--- src/rtl/matvec_core_param.sv ---
// Parametrised streaming matrix-vector multiply core: y = W * x.
// Operands arrive one element per beat (W row-major, then x); results
// leave one row per beat. A single MAC is evaluated per COMPUTE cycle.
module matvec_core_param #(
    parameter int unsigned DATA_WIDTH = 8,
    parameter int unsigned DIM        = 4,
    parameter int unsigned ACC_WIDTH  = 32,
    parameter bit          SIGNED     = 1'b0,
    parameter bit          SAT        = 1'b1
) (
    input  logic                  clk,
    input  logic                  rst_n,
    input  logic                  cfg_reuse_w,
    input  logic                  snk_vld,
    input  logic [DATA_WIDTH-1:0] snk_data,
    output logic                  snk_rdy,
    output logic                  src_vld,
    output logic [ACC_WIDTH-1:0]  src_data,
    output logic                  src_last,
    input  logic                  src_rdy,
    output logic                  w_valid
);

    localparam int unsigned PROD_W = 2 * DATA_WIDTH;
    localparam int unsigned ACC_I  = PROD_W + $clog2(DIM);
    localparam int unsigned NW     = DIM * DIM;
    localparam int unsigned CNT_W  = $clog2(NW);
    localparam int unsigned IDX_W  = $clog2(DIM);

    // Reject unsupported geometries at elaboration.
    if (DIM < 2 || DIM > 16 || ACC_WIDTH < 2) begin : g_bad_param
        $error("matvec_core_param: DIM must be 2..16 and ACC_WIDTH >= 2");
    end

    typedef enum logic [1:0] {
        S_LOAD_W,
        S_LOAD_X,
        S_COMPUTE,
        S_FLUSH
    } state_t;

    state_t                 r_state;
    logic [CNT_W-1:0]       r_cnt;
    logic [IDX_W-1:0]       r_row;
    logic [IDX_W-1:0]       r_col;
    logic [ACC_I-1:0]       r_acc;
    logic                   r_w_valid;
    logic                   r_snk_rdy;
    logic                   r_src_vld;
    logic [ACC_WIDTH-1:0]   r_src_data;
    logic                   r_src_last;

    logic [DATA_WIDTH-1:0]  r_w_mem   [NW];
    logic [DATA_WIDTH-1:0]  r_x_mem   [DIM];
    logic [ACC_WIDTH-1:0]   r_out_mem [DIM];

    logic [DATA_WIDTH-1:0]  w_w_op;
    logic [DATA_WIDTH-1:0]  w_x_op;
    logic [PROD_W-1:0]      w_w_ext;
    logic [PROD_W-1:0]      w_x_ext;
    logic [PROD_W-1:0]      w_prod;
    logic [ACC_I-1:0]       w_prod_ext;
    logic [ACC_I-1:0]       w_sum;
    logic [ACC_WIDTH-1:0]   w_narrow;

    assign snk_rdy  = r_snk_rdy;
    assign src_vld  = r_src_vld;
    assign src_data = r_src_data;
    assign src_last = r_src_last;
    assign w_valid  = r_w_valid;

    // During COMPUTE r_cnt walks the weight store linearly (r*DIM + c).
    assign w_w_op     = r_w_mem[r_cnt];
    assign w_x_op     = r_x_mem[r_col];
    assign w_w_ext    = {{DATA_WIDTH{SIGNED & w_w_op[DATA_WIDTH-1]}}, w_w_op};
    assign w_x_ext    = {{DATA_WIDTH{SIGNED & w_x_op[DATA_WIDTH-1]}}, w_x_op};
    assign w_prod     = PROD_W'(w_w_ext * w_x_ext);
    assign w_prod_ext = {{(ACC_I - PROD_W){SIGNED & w_prod[PROD_W-1]}}, w_prod};
    assign w_sum      = ((r_col == IDX_W'(0)) ? ACC_I'(0) : r_acc) + w_prod_ext;

    // Narrow the full-precision row sum to the output width.
    if (ACC_WIDTH > ACC_I) begin : g_ext
        assign w_narrow = {{(ACC_WIDTH - ACC_I){SIGNED & w_sum[ACC_I-1]}}, w_sum};
    end else if (ACC_WIDTH == ACC_I) begin : g_same
        assign w_narrow = w_sum;
    end else if (!SAT) begin : g_trunc
        assign w_narrow = w_sum[ACC_WIDTH-1:0];
    end else if (SIGNED) begin : g_sat_s
        logic [ACC_I-ACC_WIDTH:0] w_top;
        assign w_top    = w_sum[ACC_I-1:ACC_WIDTH-1];
        assign w_narrow = (&w_top || ~|w_top) ? w_sum[ACC_WIDTH-1:0] :
                          (w_sum[ACC_I-1] ? {1'b1, {(ACC_WIDTH-1){1'b0}}}
                                          : {1'b0, {(ACC_WIDTH-1){1'b1}}});
    end else begin : g_sat_u
        assign w_narrow = (|w_sum[ACC_I-1:ACC_WIDTH]) ? {ACC_WIDTH{1'b1}}
                                                      : w_sum[ACC_WIDTH-1:0];
    end

    // Operand and result storage; contents need no reset.
    always_ff @(posedge clk) begin
        if (r_state == S_LOAD_W && snk_vld) begin
            r_w_mem[r_cnt] <= snk_data;
        end
        if (r_state == S_LOAD_X && snk_vld) begin
            r_x_mem[IDX_W'(r_cnt)] <= snk_data;
        end
        if (r_state == S_COMPUTE && r_col == IDX_W'(DIM - 1)) begin
            r_out_mem[r_row] <= w_narrow;
        end
    end

    // Control FSM with counters, accumulator and registered stream outputs.
    always_ff @(posedge clk or negedge rst_n) begin
        if (!rst_n) begin
            r_state    <= S_LOAD_W;
            r_cnt      <= '0;
            r_row      <= '0;
            r_col      <= '0;
            r_acc      <= '0;
            r_w_valid  <= 1'b0;
            r_snk_rdy  <= 1'b1;
            r_src_vld  <= 1'b0;
            r_src_data <= '0;
            r_src_last <= 1'b0;
        end else begin
            case (r_state)
                S_LOAD_W: begin
                    if (snk_vld) begin
                        if (r_cnt == CNT_W'(NW - 1)) begin
                            r_cnt     <= '0;
                            r_w_valid <= 1'b1;
                            r_state   <= S_LOAD_X;
                        end else begin
                            r_cnt <= r_cnt + CNT_W'(1);
                        end
                    end
                end
                S_LOAD_X: begin
                    if (snk_vld) begin
                        if (r_cnt == CNT_W'(DIM - 1)) begin
                            r_cnt     <= '0;
                            r_row     <= '0;
                            r_col     <= '0;
                            r_snk_rdy <= 1'b0;
                            r_state   <= S_COMPUTE;
                        end else begin
                            r_cnt <= r_cnt + CNT_W'(1);
                        end
                    end
                end
                S_COMPUTE: begin
                    r_acc <= w_sum;
                    r_cnt <= r_cnt + CNT_W'(1);
                    if (r_col == IDX_W'(DIM - 1)) begin
                        r_col <= '0;
                        if (r_row == IDX_W'(DIM - 1)) begin
                            // Row 0 was written long ago, so it can be presented now.
                            r_row      <= '0;
                            r_cnt      <= '0;
                            r_src_vld  <= 1'b1;
                            r_src_data <= r_out_mem[IDX_W'(0)];
                            r_src_last <= 1'b0;
                            r_state    <= S_FLUSH;
                        end else begin
                            r_row <= r_row + IDX_W'(1);
                        end
                    end else begin
                        r_col <= r_col + IDX_W'(1);
                    end
                end
                S_FLUSH: begin
                    if (src_rdy) begin
                        if (r_cnt == CNT_W'(DIM - 1)) begin
                            r_cnt      <= '0;
                            r_src_vld  <= 1'b0;
                            r_src_last <= 1'b0;
                            r_snk_rdy  <= 1'b1;
                            r_state    <= (cfg_reuse_w && r_w_valid) ? S_LOAD_X : S_LOAD_W;
                        end else begin
                            r_cnt      <= r_cnt + CNT_W'(1);
                            r_src_data <= r_out_mem[IDX_W'(r_cnt + CNT_W'(1))];
                            r_src_last <= (r_cnt + CNT_W'(1) == CNT_W'(DIM - 1));
                        end
                    end
                end
                default: r_state <= S_LOAD_W;
            endcase
        end
    end

endmodule

--- config.mk ---
export PLATFORM = ihp-sg13g2
export DESIGN_NAME = matvec_core_param
export DESIGN_NICKNAME = d
export VERILOG_FILES = /design/src/rtl/matvec_core_param.sv
export SDC_FILE = /design/constraint.sdc
export NUM_CORES = 1
export LEC_CHECK = 0
export ABC_AREA = 1
export BUFFER_PORTS_ARGS = -buffer_cell sg13g2_buf_2
export CAP_MARGIN = 20
export CORE_UTILIZATION = 50
export CTS_BUF_LIST = sg13g2_buf_2 sg13g2_buf_4 sg13g2_buf_8
export DETAILED_ROUTE_END_ITERATION = 8
export PLACE_DENSITY = 0.7
export SYNTH_ARGS = -nofsm -noshare
export SYNTH_HDL_FRONTEND = slang
export SYNTH_SLANG_ARGS = --single-unit
--- constraint.sdc ---
create_clock -name clk -period 4.4 [get_ports clk]
set_clock_uncertainty 0.1 [all_clocks]
set_input_delay 0.44 -clock clk [delete_from_list [all_inputs] [get_ports clk]]
set_output_delay 0.44 -clock clk [all_outputs]
set_load 0.02 [all_outputs]
[After elaboration in Yosys (flattened, before gate mapping)]
Memories as Yosys holds them, arrays and structs flattened.
Index checks and enable logic that the tools add are counted.
Storage, ports and cells
  register bits after elaboration: 64
  latch bits: 0
  memory bits (writable): 232
  ROM bits: 0
  input bits: 13
  word-level logic and storage cells: 104
  memories kept: 3
Cells by class
  add/sub/neg operators: 4
  multiply operators: 1
  divide/modulo/power cells: 0
  magnitude comparators: 0
  equal/unequal tests: 17
  shift-type cells: 0
  muxes and demuxes: 51
  bitwise operators: 0
  reductions and logical operators: 18
Memory list
  r_w_mem: words 16, width 8, read ports 1, clocked after Yosys merged registers in 0, write ports 1, RTL line 53  | logic [DATA_WIDTH-1:0] r_w_mem [NW];
  r_out_mem: words 4, width 18, read ports 2, clocked after Yosys merged registers in 0, write ports 1, RTL line 55  | logic [ACC_WIDTH-1:0] r_out_mem [DIM];
  r_x_mem: words 4, width 8, read ports 1, clocked after Yosys merged registers in 0, write ports 1, RTL line 54  | logic [DATA_WIDTH-1:0] r_x_mem [DIM];
Operators by type and width (number)
  $mux W32: 4
  $pmux W32 S2: 1
  $mux W4: 7
  $mux W2: 13
  $add A18 B16 Y18: 1
  $mux W1: 18
  $mux W18: 1
  $mul A8 B8 Y16: 1
  $pmux W4 S4: 1
  $reduce_and A5 Y1: 3
  $ne A2 B2 Y1 const B: 5
  $reduce_and A3 Y1: 3
  $eq A2 B2 Y1 const B: 4
  $eq A4 B2 Y1 const B: 2
  $ne A2 B1 Y1 const B: 4
  $pmux W2 S2: 2
  $pmux W2 S4: 1
  $reduce_and A4 Y1: 2
  $reduce_and A8 Y1: 1
  $pmux W1 S2: 3
  $reduce_bool A2 Y1: 3
  $add A2 B1 Y2 const B: 2
  $add A4 B1 Y4 const B: 1
  $eq A4 B4 Y1 const B: 1
  other kinds (3): 7

[Logic depth before layout (Yosys ltp)]
Gate-level depths: netlist (run 1).
  depth in word-level cells: 5
  depth in mapped cells: 45
  depth with buffers taken out: 42

[Worst setup path after synthesis (run 1)]
OpenSTA, ideal clock, no wires.
  path kind: reg-to-reg
  start point: reg r_cnt[0]
  end point: mem r_out_mem[3][17] (netlist bit)
  setup time: 0.117 ns
  arrival time: 2.945 ns
  required time: 4.183 ns
  slack: 1.237 ns
  cell stages (with the launch flop): 36
  clock period less this slack: 3.163 ns
  path through: dfrbpq_1 buf_8 buf_16 nor2_2 buf_16 buf_16 nand2_1 nand2_1 nor2_1 nor2_1 nor2_2 nand2_2 buf_4 nand2_2 xor2_1 xor2_1 xor2_1 xnor2_1 xor2_1 xor2_1 xor2_1 xnor2_1 or2_2 and2_1 buf_2 nand3_1 nand2_2 nand3_1 nand2_2 nand2_2 nand2_2 nand2_2 nand3_1 buf_4 nand3_1 nand2_1
Between the ends
  longest elaborated chain between the ends: 3
Ends and longest elaborated chain
  start: declaration: RTL line 43  | logic [CNT_W-1:0] r_cnt;
  start signal: assignment: RTL line 134  | r_cnt <= r_cnt + CNT_W'(1);
  start signal: assignment: RTL line 147  | r_cnt <= r_cnt + CNT_W'(1);
  start signal: assignment: RTL line 153  | r_cnt <= r_cnt + CNT_W'(1);
  $mem_v2 Z16 W8
  $mul A8 B8 Y16: RTL line 77  | assign w_prod = PROD_W'(w_w_ext * w_x_ext);
  $add A18 B16 Y18: RTL line 79  | assign w_sum = ((r_col == IDX_W'(0)) ? ACC_I'(0) : r_acc) + w_prod_ext;
  end: declaration: RTL line 55
No other way between the ends.

[Worst setup path after layout (run 1)]
  start point: reg r_cnt[1]
  end point: mem r_out_mem[2][16] (netlist bit)
The elaborated chain is that of the path after synthesis.

==> results of run 1 <==
cell usage in the layout, fill, tap and decap left out, drive strengths merged:
cell type    n
nand2b      22
inv        123
and2        17
dfrbpq     282
nand3b       2
and3         1
tielo       14
tiehi      232
xnor2       64
nor2       251
a21o         9
buf        234
nand4        1
nand3      142
a22oi       50
or2          2
a21oi      183
xor2        39
nor2b       32
nor3         8
o21ai      160
nand2      514
stage by stage:
stage | hold WS, ns | utilization, %
2_1_floorplan | 0.168 | -
3_3_place_gp | 0.177 | 53.6
3_5_place_dp | 0.181 | 53.6
4_1_cts | 0.192 | 55.6
5_1_grt | 0.196 | 55.7
6_report | 0.191 | 55.7
layer usage:
metal / vias to the layer above / track usage (%) / wire (µm)
Metal5: - / 0 / 18
Metal4: 3 / 0.0840 / 1790
Metal3: 261 / 15.2 / 24500
Metal2: 6324 / 23.6 / 29700
Metal1: 7239 / - / -
worst max-delay path: cells and delay by family, from the launching register on:
family          cells  cell delay, ns
flops               1            0.21
simple gates       25            2.11
compound gates      3            0.41
buf+inv             4            0.64
xor+xnor            3            0.43
cells by family (layout without fill, tap and decap cells):
kind of cell | count (synthesis) | in the layout | share of synthesized area, %
and+or+nand+nor | 992 | 992 | 27.0
AOI/OAI and AO/OA | 402 | 402 | 12.9
DFF | 282 | 282 | 47.0
buffers and inverters | 277 | 357 | 8.07
xor gates and xnor gates | 103 | 103 | 5.09
other | 2 | 246 | 0.0494
cell usage after synthesis (all sizes together) (8+ instances only):
cell / instances / area, µm²
nand2: 514 / 3950
dfrbpq: 282 / 13800
nor2: 251 / 1880
a21oi: 183 / 1670
o21ai: 160 / 1450
buf: 156 / 1690
nand3: 142 / 1290
inv: 121 / 686
xnor2: 64 / 929
a22oi: 50 / 542
xor2: 39 / 566
nor2b: 32 / 294
nand2b: 22 / 210
and2: 17 / 154
a21o: 9 / 114
nor3: 8 / 79.8
cell type report:
cell class,count,area [µm²]
repair buffers,185,1410
flip-flops and latches,282,13800
inverters,121,686
multi-input cells,1497,13200
clock buffers,49,1160
tie cells,246,1790
clock inverters,2,16.3
fillers,3336,25500
worst max path at each step:
stage / end / depth (start not counted) / startpoint
after floorplan: r_out_mem[3][17]$_DFFE_PP_ / 35 / r_cnt[0]$_DFFE_PN0P_
after global placement: r_out_mem[0][16]$_DFFE_PP_ / 33 / r_cnt[1]$_DFFE_PN0P_
final: r_out_mem[2][16]$_DFFE_PP_ / 35 / r_cnt[1]$_DFFE_PN0P_
after detailed placement: r_out_mem[2][16]$_DFFE_PP_ / 30 / r_cnt[1]$_DFFE_PN0P_
after global routing: r_out_mem[2][16]$_DFFE_PP_ / 39 / r_cnt[0]$_DFFE_PN0P_
after CTS: r_out_mem[2][16]$_DFFE_PP_ / 30 / r_cnt[1]$_DFFE_PN0P_
registers in the layout, summed over array words and instances (netlist names), 2 cells and up:
register / count
r_state: 2
r_x_mem: 32
r_cnt: 4
r_acc: 18
r_out_mem: 72
r_w_mem: 128
r_row: 2
r_col: 2
src_data: 18
what timing repair did:
| item | CTS | global route |
|---|---|---|
| resized for setup | 0 | 1 |
| endpoints found under the setup margin | 0 | 11 |
| setup buffers | 0 | 3 |
==> metrics.md, run 1 <==
| Metric | Value |
|---|---|
| Status | finished clean |
| Sequential cell area fraction in the yosys report | 47.0% |
| First DRT Iteration DRCs | 653 |
| Synth Instances | 2058 |
| Number of register bits inferred by synthesis | 282 |
| R2R depth | 35 |
| Max-fanout violation count | 0 |
| Final HPWL from detailed placement | 44000 µm |
| Starting density of the core | 51.0% |
| Number of endpoints with negative hold slack in the final report | 0 |
| Mean number of vias per cell | 5.80 |
| Number of tap cells inserted | 0 |
| Clock tree root buffer cell | sg13g2_buf_8 |
| Accumulated negative setup slack | 0 ns |
| Highest Clock Rate | 249 MHz |
| Cell area after placement | 0.0309 mm² |
| Critical path class | reg -> reg |
| Die span in y | 277 µm |
| Crit path top cell by count | sg13g2_nand2_2 |
| I/O pin cnt | 49 |
| Remaining DRCs | 0 |
| Hold path startpoint | r_w_mem[0][3]$_DFFE_PP_ |
| Dpl cells | 2328 |
| Cell with the biggest individual delay on the critical path | sg13g2_buf_1 |
| Headroom to the max-slew limit | 74.4% |
| CTS Buffer Depth | 3 |
| Skew-Pair Late Insertion Delay | 0.29 ns |
| TritonCTS buffer count | 45 |
| Synthesized cell area | 0.0294 mm² |
| Crit. End Element | flip-flop |
| Hold-fix buffers, CTS | 0 |
| Post-route design area | 0.0321 mm² |
| Time the final worst path needs with I/O delays and setup | 4.02 ns |
| Pin count of the biggest net entering global routing | 9 |
| Vias after detailed routing | 13800 |
| Area enclosed by the die boundary | 0.0770 mm² |
| Top FF cell, synth | sg13g2_dfrbpq_1 |
| Global-route wire length before repair | 88300 µm |
| Worst Hold Path EP | r_w_mem[0][3]$_DFFE_PP_ |
| Final setup violation count | 0 |
| First-pass DRT Iterations | 4 |
| Filler-free cell count of the finished design | 2382 |
| Routed WL | 55900 µm |
| Number of antenna violations at the first check in global routing | 0 |
| Peak per-stage delay on the critical path | 0.22 ns |
| Clock tree sinks | 282 |
| RSZ-0062 raised after global routing | no |
| Number of synthesis warnings | 1 |
| Placer Congestion | 0.473 |
| Final Max Slew Viols | 0 |
| CP Max Fanout | 8 |
| Setup slack at placement | 0.460 ns |
| Post-synthesis to final-layout area growth | 9.08% |
| H-tree depth | 3 |
| Clock Pin Slew Worst Setup and Hold Paths | 0.03 ns |
| Worst-margin pin slew | 0.642 ns |
| Fraction of layout instances using a drive strength above 1 | 7.68% |
| Cell row count | 63 |
| Total global routing track utilization | 9.53% |
| Worst setup SP type | flip-flop |
| Post-route clock period utilization | 91.4% |
| Congestion Overflow GR | 0 |
| Remaining antenna violation count | 0 |
| Number of global-route vias before repair | 13900 |
| Buffers on Ports | 34 |
| Antenna cell count | 0 |
| Total number of nets in the final design | 2391 |
| Required time of the critical path | 4.47 ns |
| Final worst setup slack | 0.380 ns |
| Routed length per instance | 23.5 µm |
| R2r setup slk | 0.38 ns |
| Horiz. Die Dim | 277 µm |
| CTS tree | done |
| Worst reg2reg endpoint | r_out_mem[2][16]$_DFFE_PP_ |
| Cell depth of the worst min-delay path | 2 |
| Crit path DAT | 4.09 ns |
| Post-synthesis average cell area | 14.3 µm² |
| Min-Delay Path Class | reg -> reg |
| Core outline area | 0.0576 mm² |
| FF-to-FF Start | r_cnt[1]$_DFFE_PN0P_ |
| Number of distinct library cells after synthesis | 35 |
| Count of max-cap constraint violations | 0 |
Power of run 1 is not shown: default switching activity piles up to over one toggle a cycle in this logic, so the estimate is an artifact.
==> run 2, diff against run 1 <==
CORE_UTILIZATION = 63   (was 50)
CTS_CLUSTER_SIZE = 6   (was unset)
PLACE_DENSITY = 0.85   (was 0.7)
==> metrics.md, run 2 (synthesis gave the netlist of run 1 again) <==
| Metric | Value |
|---|---|
| Status | finished clean |
| Leakage power of the design | 995 nW |
| H-tree depth | 3 |
| Peak supply drop | 8730 µV |
| Cell with the biggest individual delay on the critical path | sg13g2_dfrbpq_1 |
| Routed length per instance | 24.0 µm |
| Congestion Overflow GR | 0 |
| Peak per-stage delay on the critical path | 0.28 ns |
| Starting density of the core | 64.4% |
| Start point of the critical path | r_cnt[0]$_DFFE_PN0P_ |
| TritonCTS buffer count | 56 |
| Headroom to the max-slew limit | 78.9% |
| Remaining DRCs | 0 |
| Fraction of layout instances using a drive strength above 1 | 8.10% |
| Number of global-route vias before repair | 13800 |
| Mean number of vias per cell | 6.02 |
| R2r setup slk | 0.33 ns |
| Final setup violation count | 0 |
| Total global routing track utilization | 11.9% |
| Final worst setup slack | 0.327 ns |
| Biggest regs | r_w_mem x128, r_out_mem x72, r_x_mem x32 |
| Worst-margin pin slew | 0.529 ns |
| Global-route wire length before repair | 90400 µm |
| Pin count of the biggest net entering global routing | 9 |
| Skew-Pair Late Insertion Delay | 0.30 ns |
| Crit path top cell by count | sg13g2_nand2_2 |
| Number of antenna violations at the first check in global routing | 0 |
| CTS Buffer Depth | 3 |
| CP Max Fanout | 8 |
| Dpl cells | 2323 |
| Min-Delay Path Class | reg -> reg |
| Highest Clock Rate | 246 MHz |
| Final Max Slew Viols | 0 |
| Cell area after placement | 0.0308 mm² |
| Final HPWL from detailed placement | 44200 µm |
| Horiz. Die Dim | 251 µm |
| Register bank with the most flops | r_w_mem |
| Worst hold margin | 0.190 ns |
| Metal2 wire length | 29600 µm |
| Hold-fix buffers, CTS | 0 |
| Buffers on Ports | 34 |
| Commonest non-fill, non-tap cell in the layout | sg13g2_nand2_1 |
| First-pass DRT Iterations | 5 |
| FF-to-FF Start | r_cnt[0]$_DFFE_PN0P_ |
| Crit path DAT | 4.15 ns |
| Commonest cells after routing, fill and taps aside | sg13g2_nand2_1 (452), sg13g2_dfrbpq_1 (282), sg13g2_nor2_1 (236), sg13g2_tiehi (232), sg13g2_a21oi_1 (181) |
| Count of max-cap constraint violations | 0 |
| Post-route design area | 0.0322 mm² |
| Max-fanout violation count | 0 |
| Worst reg2reg endpoint | r_out_mem[0][16]$_DFFE_PP_ |
| Cell row count | 56 |
| Number of endpoints with negative hold slack in the final report | 0 |
| I/O pin cnt | 49 |
| Setup slack at placement | 0.281 ns |
| Die span in y | 251 µm |
| Number of tap cells inserted | 0 |
| R2R depth | 35 |
| Power Total | 12.5 mW |
| Post-route clock period utilization | 92.6% |
| Routed WL | 57100 µm |
| Ratio of total power to cell area | 387 mW/mm² |
| Max reg flops | 128 |
| Filler-free cell count of the finished design | 2383 |
| Area enclosed by the die boundary | 0.0630 mm² |
| Placer Congestion | 0.488 |
| Crit. End Element | flip-flop |
| Remaining antenna violation count | 0 |
| Antenna cell count | 0 |
| First DRT Iteration DRCs | 1016 |
| Critical Path End | r_out_mem[0][16]$_DFFE_PP_ |
| Vias after detailed routing | 14300 |
| Post-synthesis to final-layout area growth | 9.57% |
| Clock tree root buffer cell | sg13g2_buf_8 |
| Required time of the critical path | 4.47 ns |
| Clock tree sinks | 282 |
| Metal4 WL | 3320 µm |
| Detail Route Metal3 WL | 24100 µm |
| Clock Pin Slew Worst Setup and Hold Paths | 0.03 ns |
| Critical path class | reg -> reg |
| Worst setup SP type | flip-flop |
| Core outline area | 0.0456 mm² |
| CTS tree | done |
| Time the final worst path needs with I/O delays and setup | 4.07 ns |
| Total number of nets in the final design | 2397 |
[run 2: cell types whose count changed in the layout (fill, tap and decap cells not counted)]
cell,previous run,this run
sg13g2_buf_1,146,139
sg13g2_nand2_1,453,452
sg13g2_buf_8,49,57
sg13g2_buf_2,39,41
sg13g2_inv_4,3,2
sg13g2_nand2_2,61,62
sg13g2_inv_1,111,110
[run 2: cell type report]
| type | instances | area [µm²] |
|---|---|---|
| Sequential cell | 282 | 13800 |
| Fill cell | 2234 | 13400 |
| Multi-Input combinational cell | 1497 | 13200 |
| Tie cell | 246 | 1790 |
| Timing Repair Buffer | 180 | 1380 |
| Clock buffer | 57 | 1340 |
| Inverter | 121 | 686 |
[run 2: worst min-delay path by stage]
stage	from	endpoint	slack (ns)	depth (start not counted)
2_1_floorplan	r_w_mem[14][2]$_DFFE_PP_	r_w_mem[14][2]$_DFFE_PP_	0.17	2
3_3_place_gp	r_w_mem[2][6]$_DFFE_PP_	r_w_mem[2][6]$_DFFE_PP_	0.18	2
3_5_place_dp	r_w_mem[0][1]$_DFFE_PP_	r_w_mem[0][1]$_DFFE_PP_	0.18	2
4_1_cts	r_w_mem[0][1]$_DFFE_PP_	r_w_mem[0][1]$_DFFE_PP_	0.19	2
5_1_grt	snk_data[3]	r_x_mem[1][3]$_DFFE_PP_	0.19	3
6_report	r_w_mem[10][0]$_DFFE_PP_	r_w_mem[10][0]$_DFFE_PP_	0.19	2
[run 2: what timing repair did]
| item | 4_1_cts | 5_1_grt |
|---|---|---|
| endpoints found under the setup margin | 0 | 20 |
| setup buffers | 0 | 3 |
| resized for setup | 0 | 5 |
[run 2: routing by layer]
metal	share of wire, %	global-route usage (%)
Metal5	0.067	0
Metal4	5.8	0.441
Metal3	42	18.2
Metal2	52	30.2
[run 2: through the flow]
stage | util [%] | setup TNS (ns)
after floorplan | - | 0
after global placement | 67.6 | 0
after detailed placement | 67.6 | 0
after CTS | 70.5 | 0
after global routing | 70.6 | -0.0345
final | 70.6 | 0
[run 2: worst max-delay path, delay by kind of cell, from the launching register on]
family                    cells  cell delay (ns)
AOI/OAI and AO/OA             3             0.42
and+or+nand+nor              26             2.28
xor gates and xnor gates      2             0.32
buffers and inverters         4             0.55
DFF                           1             0.28
[run 2: where the power goes]
| part | internal [mW] | switching, mW |
|---|---|---|
| clock network | 0.951 | 0.682 |
| registers | 5.04 | 0.409 |
| logic | 1.84 | 3.53 |
| total | 7.83 | 4.62 |
(Power assumes the default switching activity.)
